$ cat src/rtl/rx_huge_page_allocator_pkg.sv
// rtl/rx_huge_page_allocator_pkg.sv - shared constants, FSM encoding and TLP fields for the RX huge-page path
package rx_huge_page_allocator_pkg;

  localparam int PAGE_QW        = 262144;
  localparam int MAX_PAYLOAD_QW = 16;
  localparam int OFF_W          = 19;
  localparam int FRAME_LEN_W    = 11;
  localparam int CHUNK_LEN_W    = 5;
  localparam int ADDR_W         = 64;

  typedef enum logic [1:0] {
    WAIT_PAGE = 2'd0,
    READY     = 2'd1,
    BURST     = 2'd2,
    CLOSE     = 2'd3
  } state_t;

  // TLP header fields shared by the RX and TX engines
  localparam logic [1:0] TLP_FMT_3DW_NODATA = 2'b00;
  localparam logic [1:0] TLP_FMT_4DW_NODATA = 2'b01;
  localparam logic [1:0] TLP_FMT_3DW_DATA   = 2'b10;
  localparam logic [1:0] TLP_FMT_4DW_DATA   = 2'b11;
  localparam logic [4:0] TLP_TYPE_MEM       = 5'b00000;
  localparam logic [4:0] TLP_TYPE_CPL       = 5'b01010;

  function automatic logic [OFF_W-1:0] round_up(input logic [OFF_W-1:0] len,
                                                input logic [OFF_W-1:0] unit);
    return ((len + unit - 19'd1) / unit) * unit;
  endfunction

endpackage

$ cat src/rtl/rx_huge_page_allocator_if.sv
// rtl/rx_huge_page_allocator_if.sv - frame request and write command handshakes of the huge-page allocator
interface rx_huge_page_allocator_if;
  import rx_huge_page_allocator_pkg::*;

  logic                   frame_req_valid;
  logic [FRAME_LEN_W-1:0] frame_req_len_qw;
  logic                   frame_req_ready;
  logic                   wr_valid;
  logic                   wr_ready;
  logic [ADDR_W-1:0]      wr_addr;
  logic [CHUNK_LEN_W-1:0] wr_len_qw;
  logic                   wr_last;

  modport master (
    input  frame_req_valid, frame_req_len_qw, wr_ready,
    output frame_req_ready, wr_valid, wr_addr, wr_len_qw, wr_last
  );

  modport slave (
    output frame_req_valid, frame_req_len_qw, wr_ready,
    input  frame_req_ready, wr_valid, wr_addr, wr_len_qw, wr_last
  );

endinterface

$ cat src/rtl/rx_huge_page_allocator.sv
// rtl/rx_huge_page_allocator.sv - places received frames into two ping-pong huge pages as payload-sized write chunks
module rx_huge_page_allocator #(
  parameter int PAGE_QW        = rx_huge_page_allocator_pkg::PAGE_QW,
  parameter int MAX_PAYLOAD_QW = rx_huge_page_allocator_pkg::MAX_PAYLOAD_QW
) (
  input  logic                     trn_clk,
  input  logic                     reset,
  input  logic [63:0]              huge_page_addr_1,
  input  logic [63:0]              huge_page_addr_2,
  input  logic                     huge_page_status_1,
  input  logic                     huge_page_status_2,
  output logic                     huge_page_free_1,
  output logic                     huge_page_free_2,
  rx_huge_page_allocator_if.master bus
);
  import rx_huge_page_allocator_pkg::*;

  localparam logic [OFF_W-1:0]       PAGE_L    = OFF_W'(PAGE_QW);
  localparam logic [OFF_W-1:0]       CHUNK_L   = OFF_W'(MAX_PAYLOAD_QW);
  localparam logic [FRAME_LEN_W-1:0] CHUNK_REM = FRAME_LEN_W'(MAX_PAYLOAD_QW);

  state_t                 state_q, state_d;
  logic                   cur_page_q, cur_page_d;
  logic [OFF_W-1:0]       offset_q, offset_d;
  logic [FRAME_LEN_W-1:0] remaining_q, remaining_d;
  logic [63:0]            page_base_q, page_base_d;
  logic                   wr_valid_q, wr_valid_d;
  logic                   free_1_q, free_1_d;
  logic                   free_2_q, free_2_d;

  logic                   page_status;
  logic [63:0]            page_addr;
  logic [OFF_W-1:0]       rounded_len;
  logic                   fits;
  logic                   chunk_last;
  logic [CHUNK_LEN_W-1:0] chunk_len;
  logic                   wr_fire;
  logic [OFF_W-1:0]       next_offset;

  assign page_status = cur_page_q ? huge_page_status_2 : huge_page_status_1;
  assign page_addr   = cur_page_q ? huge_page_addr_2 : huge_page_addr_1;
  assign rounded_len = round_up(OFF_W'(bus.frame_req_len_qw), CHUNK_L);
  assign fits        = (offset_q + rounded_len) <= PAGE_L;
  assign chunk_last  = remaining_q <= CHUNK_REM;
  assign chunk_len   = chunk_last ? CHUNK_LEN_W'(remaining_q) : CHUNK_LEN_W'(MAX_PAYLOAD_QW);
  assign wr_fire     = wr_valid_q && bus.wr_ready;
  // Offset always steps a full payload so every frame starts payload-aligned
  assign next_offset = offset_q + CHUNK_L;

  assign bus.frame_req_ready = (state_q == READY) && bus.frame_req_valid && fits;
  assign bus.wr_valid        = wr_valid_q;
  assign bus.wr_addr         = wr_valid_q ? page_base_q + 64'({offset_q, 3'b000}) : '0;
  assign bus.wr_len_qw       = wr_valid_q ? chunk_len : '0;
  assign bus.wr_last         = wr_valid_q && chunk_last;
  assign huge_page_free_1    = free_1_q;
  assign huge_page_free_2    = free_2_q;

  always_comb begin
    state_d     = state_q;
    cur_page_d  = cur_page_q;
    offset_d    = offset_q;
    remaining_d = remaining_q;
    page_base_d = page_base_q;
    wr_valid_d  = wr_valid_q;
    case (state_q)
      WAIT_PAGE: begin
        if (page_status) begin
          state_d     = READY;
          page_base_d = page_addr;
        end
      end
      READY: begin
        // A frame that does not fit stays pending and is retried on the next page
        if (bus.frame_req_ready) begin
          if (bus.frame_req_len_qw != '0) begin
            remaining_d = bus.frame_req_len_qw;
            wr_valid_d  = 1'b1;
            state_d     = BURST;
          end
        end else if (!page_status) begin
          state_d = WAIT_PAGE;
        end else if (bus.frame_req_valid) begin
          state_d = CLOSE;
        end
      end
      BURST: begin
        if (wr_fire) begin
          offset_d    = next_offset;
          remaining_d = remaining_q - FRAME_LEN_W'(chunk_len);
          if (chunk_last) begin
            wr_valid_d = 1'b0;
            state_d    = (next_offset == PAGE_L) ? CLOSE : READY;
          end
        end
      end
      CLOSE: begin
        offset_d    = '0;
        remaining_d = '0;
        cur_page_d  = ~cur_page_q;
        state_d     = WAIT_PAGE;
      end
      default: state_d = WAIT_PAGE;
    endcase
    free_1_d = (state_d == CLOSE) && !cur_page_d;
    free_2_d = (state_d == CLOSE) && cur_page_d;
  end

  always_ff @(posedge trn_clk) begin
    if (reset) begin
      state_q     <= WAIT_PAGE;
      cur_page_q  <= 1'b0;
      offset_q    <= '0;
      remaining_q <= '0;
      page_base_q <= '0;
      wr_valid_q  <= 1'b0;
      free_1_q    <= 1'b0;
      free_2_q    <= 1'b0;
    end else begin
      state_q     <= state_d;
      cur_page_q  <= cur_page_d;
      offset_q    <= offset_d;
      remaining_q <= remaining_d;
      page_base_q <= page_base_d;
      wr_valid_q  <= wr_valid_d;
      free_1_q    <= free_1_d;
      free_2_q    <= free_2_d;
    end
  end

endmodule

$ cat src/flat_wrapper.sv
// flat-port wrapper written by rule: the top's interface ports become plain ports
module rx_huge_page_allocator_flat import rx_huge_page_allocator_pkg::*;
#(
  parameter int PAGE_QW        = rx_huge_page_allocator_pkg::PAGE_QW,
  parameter int MAX_PAYLOAD_QW = rx_huge_page_allocator_pkg::MAX_PAYLOAD_QW
)
  (trn_clk, reset, huge_page_addr_1, huge_page_addr_2, huge_page_status_1, huge_page_status_2, huge_page_free_1, huge_page_free_2, bus_frame_req_valid, bus_frame_req_len_qw, bus_wr_ready, bus_frame_req_ready, bus_wr_valid, bus_wr_addr, bus_wr_len_qw, bus_wr_last);
  rx_huge_page_allocator_if bus_i ();
  input  logic trn_clk;
  input  logic reset;
  input  logic [63:0] huge_page_addr_1;
  input  logic [63:0] huge_page_addr_2;
  input  logic huge_page_status_1;
  input  logic huge_page_status_2;
  output logic huge_page_free_1;
  output logic huge_page_free_2;
  input wire logic [$bits(bus_i.frame_req_valid)-1:0] bus_frame_req_valid;
  input wire logic [$bits(bus_i.frame_req_len_qw)-1:0] bus_frame_req_len_qw;
  input wire logic [$bits(bus_i.wr_ready)-1:0] bus_wr_ready;
  output wire logic [$bits(bus_i.frame_req_ready)-1:0] bus_frame_req_ready;
  output wire logic [$bits(bus_i.wr_valid)-1:0] bus_wr_valid;
  output wire logic [$bits(bus_i.wr_addr)-1:0] bus_wr_addr;
  output wire logic [$bits(bus_i.wr_len_qw)-1:0] bus_wr_len_qw;
  output wire logic [$bits(bus_i.wr_last)-1:0] bus_wr_last;
  assign bus_i.frame_req_valid = bus_frame_req_valid;
  assign bus_i.frame_req_len_qw = bus_frame_req_len_qw;
  assign bus_i.wr_ready = bus_wr_ready;
  assign bus_frame_req_ready = bus_i.frame_req_ready;
  assign bus_wr_valid = bus_i.wr_valid;
  assign bus_wr_addr = bus_i.wr_addr;
  assign bus_wr_len_qw = bus_i.wr_len_qw;
  assign bus_wr_last = bus_i.wr_last;
  rx_huge_page_allocator #(.PAGE_QW(PAGE_QW), .MAX_PAYLOAD_QW(MAX_PAYLOAD_QW)) u_core (.trn_clk(trn_clk), .reset(reset), .huge_page_addr_1(huge_page_addr_1), .huge_page_addr_2(huge_page_addr_2), .huge_page_status_1(huge_page_status_1), .huge_page_status_2(huge_page_status_2), .huge_page_free_1(huge_page_free_1), .huge_page_free_2(huge_page_free_2), .bus(bus_i));
endmodule
$ cat config.mk
export PLATFORM = ihp-sg13g2
export DESIGN_NAME = rx_huge_page_allocator_flat
export DESIGN_NICKNAME = d
export VERILOG_FILES = /design/src/rtl/rx_huge_page_allocator_pkg.sv /design/src/rtl/rx_huge_page_allocator_if.sv /design/src/rtl/rx_huge_page_allocator.sv /design/src/flat_wrapper.sv
export SDC_FILE = /design/constraint.sdc
export NUM_CORES = 1
export LEC_CHECK = 0
export ABC_AREA = 1
export BUFFER_PORTS_ARGS = -buffer_cell sg13g2_buf_2
export CAP_MARGIN = 30
export CORE_AREA = 25 25 256 259
export DETAILED_ROUTE_END_ITERATION = 7
export DIE_AREA = 0 0 281 284
export GPL_ROUTABILITY_DRIVEN = 0
export GPL_TIMING_DRIVEN = 0
export PLACE_DENSITY = 0.45
export SLEW_MARGIN = 40
export SYNTH_ARGS = -nofsm -noshare
export SYNTH_HDL_FRONTEND = slang
export SYNTH_SLANG_ARGS = --single-unit
$ cat constraint.sdc
create_clock -name trn_clk -period 2.85 [get_ports trn_clk]
set_clock_uncertainty 0.05 [all_clocks]
set_input_delay 0.1425 -clock trn_clk [delete_from_list [all_inputs] [get_ports trn_clk]]
set_output_delay 0.1425 -clock trn_clk [all_outputs]
set_load 0.02 [all_outputs]
==> results of run 1 <==
worst min-delay path by stage:
stage / slack (ps) / start / endpoint
after global placement: 260 / u_core.remaining_q[2]$_SDFFE_PP0P_ / u_core.remaining_q[2]$_SDFFE_PP0P_
after CTS: 0.3 / huge_page_addr_2[49] / u_core.page_base_q[49]$_SDFFE_PP0P_
after floorplan: 160 / reset / u_core.cur_page_q$_SDFF_PP0_
after detailed placement: 260 / u_core.remaining_q[2]$_SDFFE_PP0P_ / u_core.remaining_q[2]$_SDFFE_PP0P_
after global routing: 1 / huge_page_addr_2[15] / u_core.page_base_q[15]$_SDFFE_PP0P_
final: 20 / huge_page_addr_2[49] / u_core.page_base_q[49]$_SDFFE_PP0P_
per-stage QoR:
| stage | hold slack, ps | std cells | utilization |
|---|---|---|---|
| after CTS | 0.3161 | 1577 | 0.3362 |
| final | 24.45 | 1617 | 0.3457 |
| after floorplan | 157.0 | 1264 | - |
| after global routing | 0.9761 | 1617 | 0.3457 |
| after global placement | 258.5 | 1482 | 0.3070 |
| after detailed placement | 260.4 | 1530 | 0.3136 |
where the power goes:
group,internal (uW),total (uW),switching [uW]
logic,321,847,525
clock network,841,1300,457
registers,2050,2150,103
total,3210,4300,1090
state kept, by name, summed over array words and instances (netlist names):
| signal | flops |
|---|---|
| u_core.page_base_q | 64 |
| u_core.offset_q | 15 |
| u_core.remaining_q | 11 |
| u_core.state_q | 2 |
| u_core.bus.wr_valid | 1 |
| u_core.cur_page_q | 1 |
| u_core.huge_page_free_1 | 1 |
| u_core.huge_page_free_2 | 1 |
cell families (layout without fill, tap and decap cells):
logic type                after synthesis  count (layout)
xor gates and xnor gates               16              16
buffers and inverters                 207             560
other                                   1              96
AOI/OAI and AO/OA                     298             298
DFF                                    96              96
and+or+nand+nor                       551             551
area by class of cell:
cell class / instances / area, um2 / share of cell area
plain buffers: 60 / 482.6 / 0.02628
clock buffers: 17 / 749.3 / 0.04080
inverters: 147 / 821.9 / 0.04475
multi-input cells: 865 / 7782 / 0.4237
flip-flops and latches: 96 / 4707 / 0.2563
tie cells: 96 / 696.7 / 0.03794
repair buffers: 336 / 3126 / 0.1702
placed cells by master, fill, tap and decap left out, drive strengths merged, types with 22 or more instances in the layout:
cell         instances
buf                389
a21oi              177
nand2              168
inv                147
nor2               145
o21ai              108
tiehi               96
dfrbpq              96
nor2b               88
nor3                48
nand3               37
dlygate4sd3         24
nand4               22
worst max-delay path, stage by stage, from the launching register on:
cell	delay [ps]
dfrbpq_2	190
buf_8	80
nand2_2	60
a21oi_2	120
nand2_2	90
a21oi_2	110
nand2_2	80
a21oi_2	100
nand3_1	100
nand2_2	50
nand2_2	50
nand2b_2	50
nand2_2	50
nand2_2	50
nand2_2	60
nand2_2	80
nand4_1	180
nor2_2	110
inv_2	50
nor3_2	100
buf_2	140
nand3_1	110
nand2_1	50
nor2b_1	90
buf_2	130
synth_stat cells (all sizes together):
cell	instances	area share
a22oi	7	0.0056
nor4	13	0.011
a21o	2	0.0019
nand2b	14	0.0097
or2	2	0.0013
o21ai	108	0.072
nor2	145	0.079
nand4	22	0.018
xor2	3	0.0032
nand2	168	0.094
dfrbpq	96	0.34
nor3	48	0.034
nand3	37	0.025
and3	2	0.0019
nor2b	88	0.059
a221oi	4	0.0043
tiehi	1	0.00053
buf	60	0.035
a21oi	177	0.12
and2	8	0.0053
inv	147	0.059
xnor2	13	0.014
nand3b	4	0.0037
what timing repair did:
item | in CTS | in global routing
hold buffers | 22 | 2
setup buffers | 8 | 38
setup endpoints to repair | 14 | 24
gates resized for setup | 5 | 41
endpoints found under the hold margin | 22 | 2
pin swaps | 3 | 22
per-layer routing:
layer	wire (um)	vias up	share of wire	global-route usage
Metal5	10	-	0.00022	0
Metal4	1078	2	0.024	0
Metal3	19940	137	0.43	0.1180
Metal2	24830	3783	0.54	0.1834
Metal1	-	4703	-	-
==> run summary, run 1 <==
worst hold path type -> input pin to register
Cell Pwr Density -> 234.2 nW/um2
final wirelength -> 45.86 mm
Critical Path Start Type -> register
IO Pins -> 219
max-cap violations -> 0
CP endpoint -> bus_wr_addr[60]
synthesized area -> 13640 um2
Core Area -> 53130 um2
die width -> 281 um
XOR/XNOR Fraction of Synth Area -> 0.01702
worst r2r path cells -> 21
fmax -> 361.7 MHz
leakage -> 2.227 uW
CP startpoint -> u_core.offset_q[4]$_SDFFE_PP0P_
total number of yosys warnings -> 1
gr ovfl total -> 0
Crit. End Element -> output port
mux cell area share after synthesis -> 0
Finished Cell Area -> 18370 um2
Arr. time, crit path -> 2570 ps
reg2reg start -> u_core.offset_q[5]$_SDFFE_PP0P_
Req. time, crit path -> 2660 ps
Reg-to-Reg End -> u_core.remaining_q[3]$_SDFFE_PP0P_
worst hold stages -> 3
RSZ-0062 raised after global routing -> yes
post-DR wirelength/cell -> 28.36 um
placed cell areas -> 16660 um2
FF+latch count, synth -> 96
CTS tree -> built
final setup vio count -> 0
Setup TNS -> 0 ps
Final Max Tran Viols -> 0
vias -> 8625
IO Port Bufs -> 218
total track usage -> 0.07366
Seq/Total Area, Yosys -> 0.3447
total CTS buffers -> 17
Setup Slack @ Placement -> 137.4 ps
r2r setup slk -> 570 ps
largest family of logic cells by synthesized area -> simple AND/OR/NAND/NOR gates
Starting Density -> 0.2568
Simple-Gate Fraction of Synth Area -> 0.3405
Design Power -> 4301 uW
ANT nets after route -> 0
Area Overhead vs Synth -> 34.62%
DRT Pass-1 Iters -> 4
Final min period -> 2765 ps
status -> finished, violations left
diode count -> 0
# DRC -> 0
die area -> 79800 um2
failing checks -> fanout limit
worst setup margin -> 85.05 ps
worst vdd ir -> 8.485 mV
Synth Instances -> 1169
mean post-synth cell area -> 11.67 um2
Compound-Gate Fraction of Synth Area -> 0.2028
crit-path max FO -> 6
largest net degree at the start of global routing -> 17
antenna violations before repair -> 0
Slew HR -> 0.8489
Netlist cell types -> 32
Tapcells -> 0
Nets -> 1764
depth of the CTS H-tree -> 4
clock-pin slew on the worst setup and hold paths -> 30 ps
Final Cycle Share -> 0.9702
global-route wire length before repair -> 65.64 mm
initial DRC count -> 416
Clk Latency, worst-skew pair -> 300 ps
dpl hpwl -> 38.68 mm
number of fill cells in the layout -> 3695
vias per inst -> 5.334
vias in the first global route -> 8837
slew at the pin closest to its max-slew limit -> 378.9 ps
clock root buffer -> buf_8
ratio of cells with drive above 1 in the final layout -> 0.1960
max-fanout violation count -> 1
row cnt -> 61
final hold viol count -> 0
Max Buffers Root-to-Sink -> 2
clk sink count -> 96
critical path type -> register to output port
Die H -> 284 um
Power figures use the tool's default switching activity.
==> run 2, diff against run 1 <==
--- a/config.mk
+++ b/config.mk
@@ -8,9 +8,9 @@
 export ABC_AREA = 1
 export BUFFER_PORTS_ARGS = -buffer_cell sg13g2_buf_2
 export CAP_MARGIN = 30
-export CORE_AREA = 25 25 256 259
+export CORE_AREA = 35 35 266 269
 export DETAILED_ROUTE_END_ITERATION = 7
-export DIE_AREA = 0 0 281 284
+export DIE_AREA = 0 0 301 304
 export GPL_ROUTABILITY_DRIVEN = 0
 export GPL_TIMING_DRIVEN = 0
 export PLACE_DENSITY = 0.45
==> run summary, run 2 (synthesized netlist as in run 1, its figures left out) <==
max-cap violations -> 0 (unchanged)
antenna violations before repair -> 0 (unchanged)
final wirelength -> 48.67 mm (+6.1%)
fmax -> 368.0 MHz (+1.7%)
die width -> 301 um (+7.1%)
# DRC -> 0 (unchanged)
Final Cycle Share -> 0.9536 (-0.01658)
combinational power share -> 0.204 (+0.007)
initial DRC count -> 377 (-9.4%)
final hold viol count -> 0 (unchanged)
final setup vio count -> 0 (unchanged)
commonest non-fill, non-tap cell in the layout -> buf_2
largest registers -> u_core.page_base_q x64, u_core.offset_q x15, u_core.remaining_q x11
Nets -> 1785 (+1.2%)
ANT nets after route -> 0 (unchanged)
critical path type -> register to output port
depth of the CTS H-tree -> 4 (unchanged)
Die H -> 304 um (+7.0%)
ratio of cells with drive above 1 in the final layout -> 0.1923 (-0.003734)
row cnt -> 61 (unchanged)
global-route wire length before repair -> 67.80 mm (+3.3%)
most frequent cells in the layout -> buf_2, a21oi_1, nand2_1
RSZ-0062 raised after global routing -> yes
CTS tree -> built
Cell Pwr Density -> 229.5 nW/um2 (-2.0%)
worst hold path type -> input pin to register
Slew HR -> 0.8565 (+0.007585)
Hold Startpoint -> huge_page_addr_2[53]
Critical Path Start Type -> register
Final min period -> 2718 ps (-47.24 ps)
Clock Power Share -> 0.298 (-0.004)
CP startpoint -> u_core.offset_q[4]$_SDFFE_PP0P_
crit-path max FO -> 7 (+1)
placed cell areas -> 16670 um2 (about the same)
Arr. time, crit path -> 2530 ps (-40 ps)
most flop-heavy register -> u_core.page_base_q
dpl hpwl -> 41.16 mm (+6.4%)
Tapcells -> 0 (unchanged)
leakage -> 2.215 uW (-0.53%)
max-fanout violation count -> 1 (unchanged)
clock root buffer -> buf_8
Area Overhead vs Synth -> 38.13%
Final Max Tran Viols -> 0 (unchanged)
clk sink count -> 96 (unchanged)
Largest register FFs -> 64 (unchanged)
Clk Latency, worst-skew pair -> 310 ps (about the same)
switching part of the total -> 0.2512 (-0.001134)
reg2reg start -> u_core.offset_q[4]$_SDFFE_PP0P_
fin util -> 0.3540 (+0.008279)
vias per inst -> 5.329 (about the same)
Crit. End Element -> output port
DRT Pass-1 Iters -> 4 (unchanged)
Design Power -> 4325 uW (+0.56%)
die area -> 91500 um2 (+15%)
status -> finished, violations left
Finished Cell Area -> 18840 um2 (+2.6%)
Req. time, crit path -> 2660 ps (about the same)
IO Pins -> 219 (unchanged)
Core Area -> 53240 um2 (+0.21%)
IO Port Bufs -> 218 (unchanged)
gr ovfl total -> 0 (unchanged)
Seq pwr share -> 0.498 (-0.003)
post-DR wirelength/cell -> 29.71 um (+4.8%)
total CTS buffers -> 17 (unchanged)
failing checks -> fanout limit
vias in the first global route -> 8802 (-0.40%)
largest net degree at the start of global routing -> 17 (unchanged)
Starting Density -> 0.2563 (-0.0005339)
Hold Slack -> 31.01 ps (+6.565 ps)
diode count -> 0 (unchanged)
slew at the pin closest to its max-slew limit -> 359.9 ps (-19.02 ps)
switching power -> 1086 uW (+0.11%)
vias -> 8729 (+1.2%)
total track usage -> 0.06759 (-0.006068)
Max Buffers Root-to-Sink -> 2 (unchanged)
P_int -> 3236 uW (+0.71%)
worst vdd ir -> 5.547 mV (-35%)
clock-pin slew on the worst setup and hold paths -> 30 ps (about the same)
-- run 2: changes by cell type in the layout (fill, tap and decap cells not counted), moves of 3 or more --
cell	previous run	this run
buf_1	144	139
buf_2	219	211
buf_4	3	6
buf_8	7	12
dlygate4sd3_1	24	50
-- run 2: stage by stage --
stage               setup slack, ps  instances  setup TNS (ps)
floorplan                     732.3       1264               0
global placement              188.0       1482               0
detailed placement            177.9       1531               0
CTS                          -42.32       1582          -42.32
global route                 -179.1       1638           -2067
finish                        132.3       1638               0
-- run 2: worst max-delay path, cell delays in order, from the launching register on --
cell and delay (ps):
dfrbpq_1 180, buf_8 80, nand2_2 60, a21oi_2 100
nand2_2 80, a21oi_2 100, nand2_2 80, a21oi_2 80
nand3_1 100, nand2_2 60, nand2_2 50, nand2b_2 40
nand2_2 50, nand2_2 50, nand2_2 50, nand2_2 80
nand4_1 120, buf_4 120, nor2_2 80, inv_2 40
nor2_2 80, nand3b_1 160, nor2_2 130, nand2_1 90
nand2_2 40, nor2_2 40, buf_4 90
-- run 2: layout make-up --
cell class	count	area, um2
inverter	147	823.7
buffer	60	482.6
timing repair buffer	357	3603
tie	96	696.7
sequential	96	4705
clock buffer	17	749.3
multi-input combinational	865	7784
fill	3683	34390
-- run 2: path summary, 6_finish.rpt --
check	endpoint	slack (ps)	depth (start not counted)
setup / recovery	bus_wr_addr[62]	130	26
hold / removal	u_core.page_base_q[53]$_SDFFE_PP0P_	30	3
setup reg to reg	u_core.remaining_q[2]$_SDFFE_PP0P_	520	22
hold reg to reg	u_core.remaining_q[3]$_SDFFE_PP0P_	270	2
-- run 2: power groups by stage --
stage                     clock network (uW)  logic, uW  registers [uW]
after floorplan                            0        513            2130
after global placement                     0        782            2170
after detailed placement                   0        831            2170
after CTS                               1320        859            2150
after global routing                    1380        995            2170
final                                   1290        881            2150
-- run 2: repair_timing --
item / 4_1_cts / 5_1_grt
hold buffers: 28 / 22
endpoints found under the hold margin: 28 / 22
pin swaps: 2 / 29
resized for setup: 4 / 50
setup buffers: 6 / 35
setup endpoints to repair: 12 / 28
-- run 2: per-layer routing --
layer   global-route usage  up-vias  wire (um)
Metal5                   0        -          0
Metal4                   0        0        706
Metal3              0.1108       95      21540
Metal2              0.1643     3896      26430
Metal1                   -     4738          -
==> run 3, diff against run 2 <==
--- a/config.mk
+++ b/config.mk
@@ -13,7 +13,7 @@
 export DIE_AREA = 0 0 301 304
 export GPL_ROUTABILITY_DRIVEN = 0
 export GPL_TIMING_DRIVEN = 0
-export PLACE_DENSITY = 0.45
+export SETUP_SLACK_MARGIN = 0.4
 export SLEW_MARGIN = 40
 export SYNTH_ARGS = -nofsm -noshare
 export SYNTH_HDL_FRONTEND = slang
==> run summary, run 3 (synthesized netlist as in run 1, its figures left out) <==
leakage -> 2.181 uW (-1.5%)
WP buf/inv -> 29 (+25)
gr ovfl total -> 0 (unchanged)
Max Buffers Root-to-Sink -> 2 (unchanged)
row cnt -> 61 (unchanged)
Seq pwr share -> 0.499 (about the same)
final hold viol count -> 0 (unchanged)
dpl hpwl -> 40.26 mm (-2.2%)
die area -> 91500 um2 (unchanged)
Clk Latency, worst-skew pair -> 300 ps (about the same)
Setup Slack @ Placement -> 169.4 ps (-8.505 ps)
routed length on Metal3 -> 21.49 mm (-0.24%)
Core Area -> 53240 um2 (unchanged)
Arr. time, crit path -> 2910 ps (+380 ps)
vias in the first global route -> 9164 (+4.1%)
worst hold path type -> input pin to register
clock root buffer -> buf_8
failing checks -> fanout limit, setup timing
IO Port Bufs -> 218 (unchanged)
total CTS buffers -> 17 (unchanged)
ANT nets after route -> 0 (unchanged)
largest net degree at the start of global routing -> 17 (unchanged)
Cell Count, Final, Fillers Out -> 1743 (+6.4%)
Crit. End Element -> output port
Slew HR -> 0.8546 (-0.001821)
CP max-delay cell -> dfrbpq_2
Critical Path Start Type -> register
reg2reg start -> u_core.offset_q[4]$_SDFFE_PP0P_
total track usage -> 0.06850 (+0.0009060)
clock-pin slew on the worst setup and hold paths -> 30 ps (about the same)
critical path type -> register to output port
die width -> 301 um (unchanged)
# DRC -> 0 (unchanged)
clk sink count -> 96 (unchanged)
Area Overhead vs Synth -> 45.60%
post-DR wirelength/cell -> 29.03 um (-2.3%)
max-cap violations -> 0 (unchanged)
dpl cells -> 1530 (-0.065%)
Cell Pwr Density -> 217.4 nW/um2 (-5.3%)
vias per inst -> 5.533 (+3.8%)
depth of the CTS H-tree -> 4 (unchanged)
highest metal used -> Metal4
cell family with most CP delay -> buffers and inverters
Starting Density -> 0.2563 (unchanged)
status -> finished, violations left
commonest non-fill, non-tap cell in the layout -> buf_1
Clock Power Share -> 0.295 (-0.003)
IO Pins -> 219 (unchanged)
ratio of cells with drive above 1 in the final layout -> 0.2272 (+0.03489)
Finished Cell Area -> 19860 um2 (+5.4%)
Tapcells -> 0 (unchanged)
worst setup margin -> -248.6 ps (-380.9 ps)
placed cell areas -> 16660 um2 (about the same)
Req. time, crit path -> 2660 ps (about the same)
worst vdd ir -> 15.13 mV (+170%)
largest registers -> u_core.page_base_q x64, u_core.offset_q x15, u_core.remaining_q x11
vias -> 9644 (+10%)
Die H -> 304 um (unchanged)
initial DRC count -> 551 (+46%)
Final Cycle Share -> 1.087 (+0.1336)
CP peak stage delay -> 190 ps (about the same)
Final Max Tran Viols -> 0 (unchanged)
crit-path max FO -> 5 (-2)
Hold Startpoint -> huge_page_addr_2[45]
P_int -> 3230 uW (-0.19%)
Metal4 wire len -> 2.544 mm (+260%)
DRT Pass-1 Iters -> 4 (unchanged)
RSZ-0062 raised after global routing -> yes
switching part of the total -> 0.2514 (about the same)
max-fanout violation count -> 1 (unchanged)
most frequent cells in the layout -> buf_1, buf_2, a21oi_1
fmax -> 322.7 MHz (-12%)
antenna violations before repair -> 0 (unchanged)
diode count -> 0 (unchanged)
most flop-heavy register -> u_core.page_base_q
combinational power share -> 0.206 (+0.002)
final setup vio count -> 4 (+4)
slew at the pin closest to its max-slew limit -> 364.5 ps (+4.567 ps)
global-route wire length before repair -> 69.22 mm (+2.1%)
cell mode on critical path -> buf_1
Setup TNS -> -528.6 ps (-528.6 ps)
switching power -> 1086 uW (about the same)
CTS tree -> built
Largest register FFs -> 64 (unchanged)
Final min period -> 3099 ps (+380.9 ps)
Nets -> 1890 (+5.9%)
final wirelength -> 50.61 mm (+4.0%)
Metal2 WL -> 26.58 mm (+0.57%)
CP startpoint -> u_core.offset_q[6]$_SDFFE_PP0P_
run 3: cell types whose count changed in the layout (fill, tap and decap cells not counted), moves of 9 or more:
| cell | delta |
|---|---|
| buf_1 | +100 |
| nor3_1 | -12 |
| nor3_2 | +12 |
| inv_2 | +9 |
| a21oi_1 | -12 |
| buf_2 | +15 |
| a21oi_2 | +12 |
| buf_8 | +16 |
| dlygate4sd3_1 | -29 |
run 3: metal layers:
layer,vias to the layer above,global-route usage
Metal2,4326,0.1691
Metal4,0,0.001328
Metal1,4952,-
Metal5,-,0
Metal3,366,0.1090
run 3: final timing paths:
kind         depth (start not counted)  slack [ps]                                  end
max                                 34        -250                      bus_wr_addr[11]
min reg2reg                          2         270   u_core.remaining_q[2]$_SDFFE_PP0P_
min                                  3          20  u_core.page_base_q[45]$_SDFFE_PP0P_
max reg2reg                         23         600   u_core.remaining_q[1]$_SDFFE_PP0P_
run 3: repair_timing:
| action | in CTS | in global routing |
|---|---|---|
| endpoints found under the hold margin | 18 | 3 |
| endpoints found under the setup margin | 38 | 59 |
| cloned | 0 | 0 |
| pin swaps | 22 | 45 |
| resized for setup | 36 | 126 |
| hold buffers | 18 | 3 |
| setup buffers | 120 | 54 |
run 3: stage by stage:
| step | power [uW] | utilization | hold slack, ps |
|---|---|---|---|
| finish | 4318 | 0.3731 | 19.05 |
| CTS | 4298 | 0.3527 | 0.1135 |
| detailed placement | 2985 | 0.3129 | 270.1 |
| global route | 4507 | 0.3731 | 2.217 |
| floorplan | 2646 | - | 157.0 |
| global placement | 2926 | 0.3064 | 251.7 |
run 3: cell type report:
cell class / count / area, um2
sequential: 96 / 4707
buffer: 60 / 482.6
multi-input combinational: 865 / 7987
timing repair buffer: 462 / 4413
fill: 3539 / 33370
inverter: 147 / 829.2
tie: 96 / 696.7
clock buffer: 17 / 749.3
run 3: worst register-to-register path: stages, from the launching register on:
cell and delay [ps]:
dfrbpq_1 180, buf_8 80, buf_1 70, buf_4 110, inv_1 60, nor2_2 80, a21oi_2 80, nor2_2 70
nor2_2 50, nor2_1 90, nor2_1 80, nor3_2 100, nand2_1 80, nor3_2 80, nand2_1 70, nor2_1 70
nand3_1 90, nand2_2 60, nand2_2 90, nand2_2 60, buf_4 100, buf_4 110, nand4_1 110, a21oi_1 100
run 3: power by group through the flow:
| stage | registers (uW) | logic [uW] | clock network, uW |
|---|---|---|---|
| 6_report | 2160 | 889 | 1270 |
| 5_1_grt | 2170 | 988 | 1350 |
| 4_1_cts | 2150 | 849 | 1300 |
| 3_5_place_dp | 2170 | 820 | 0 |
| 3_3_place_gp | 2160 | 765 | 0 |
| 2_1_floorplan | 2130 | 513 | 0 |
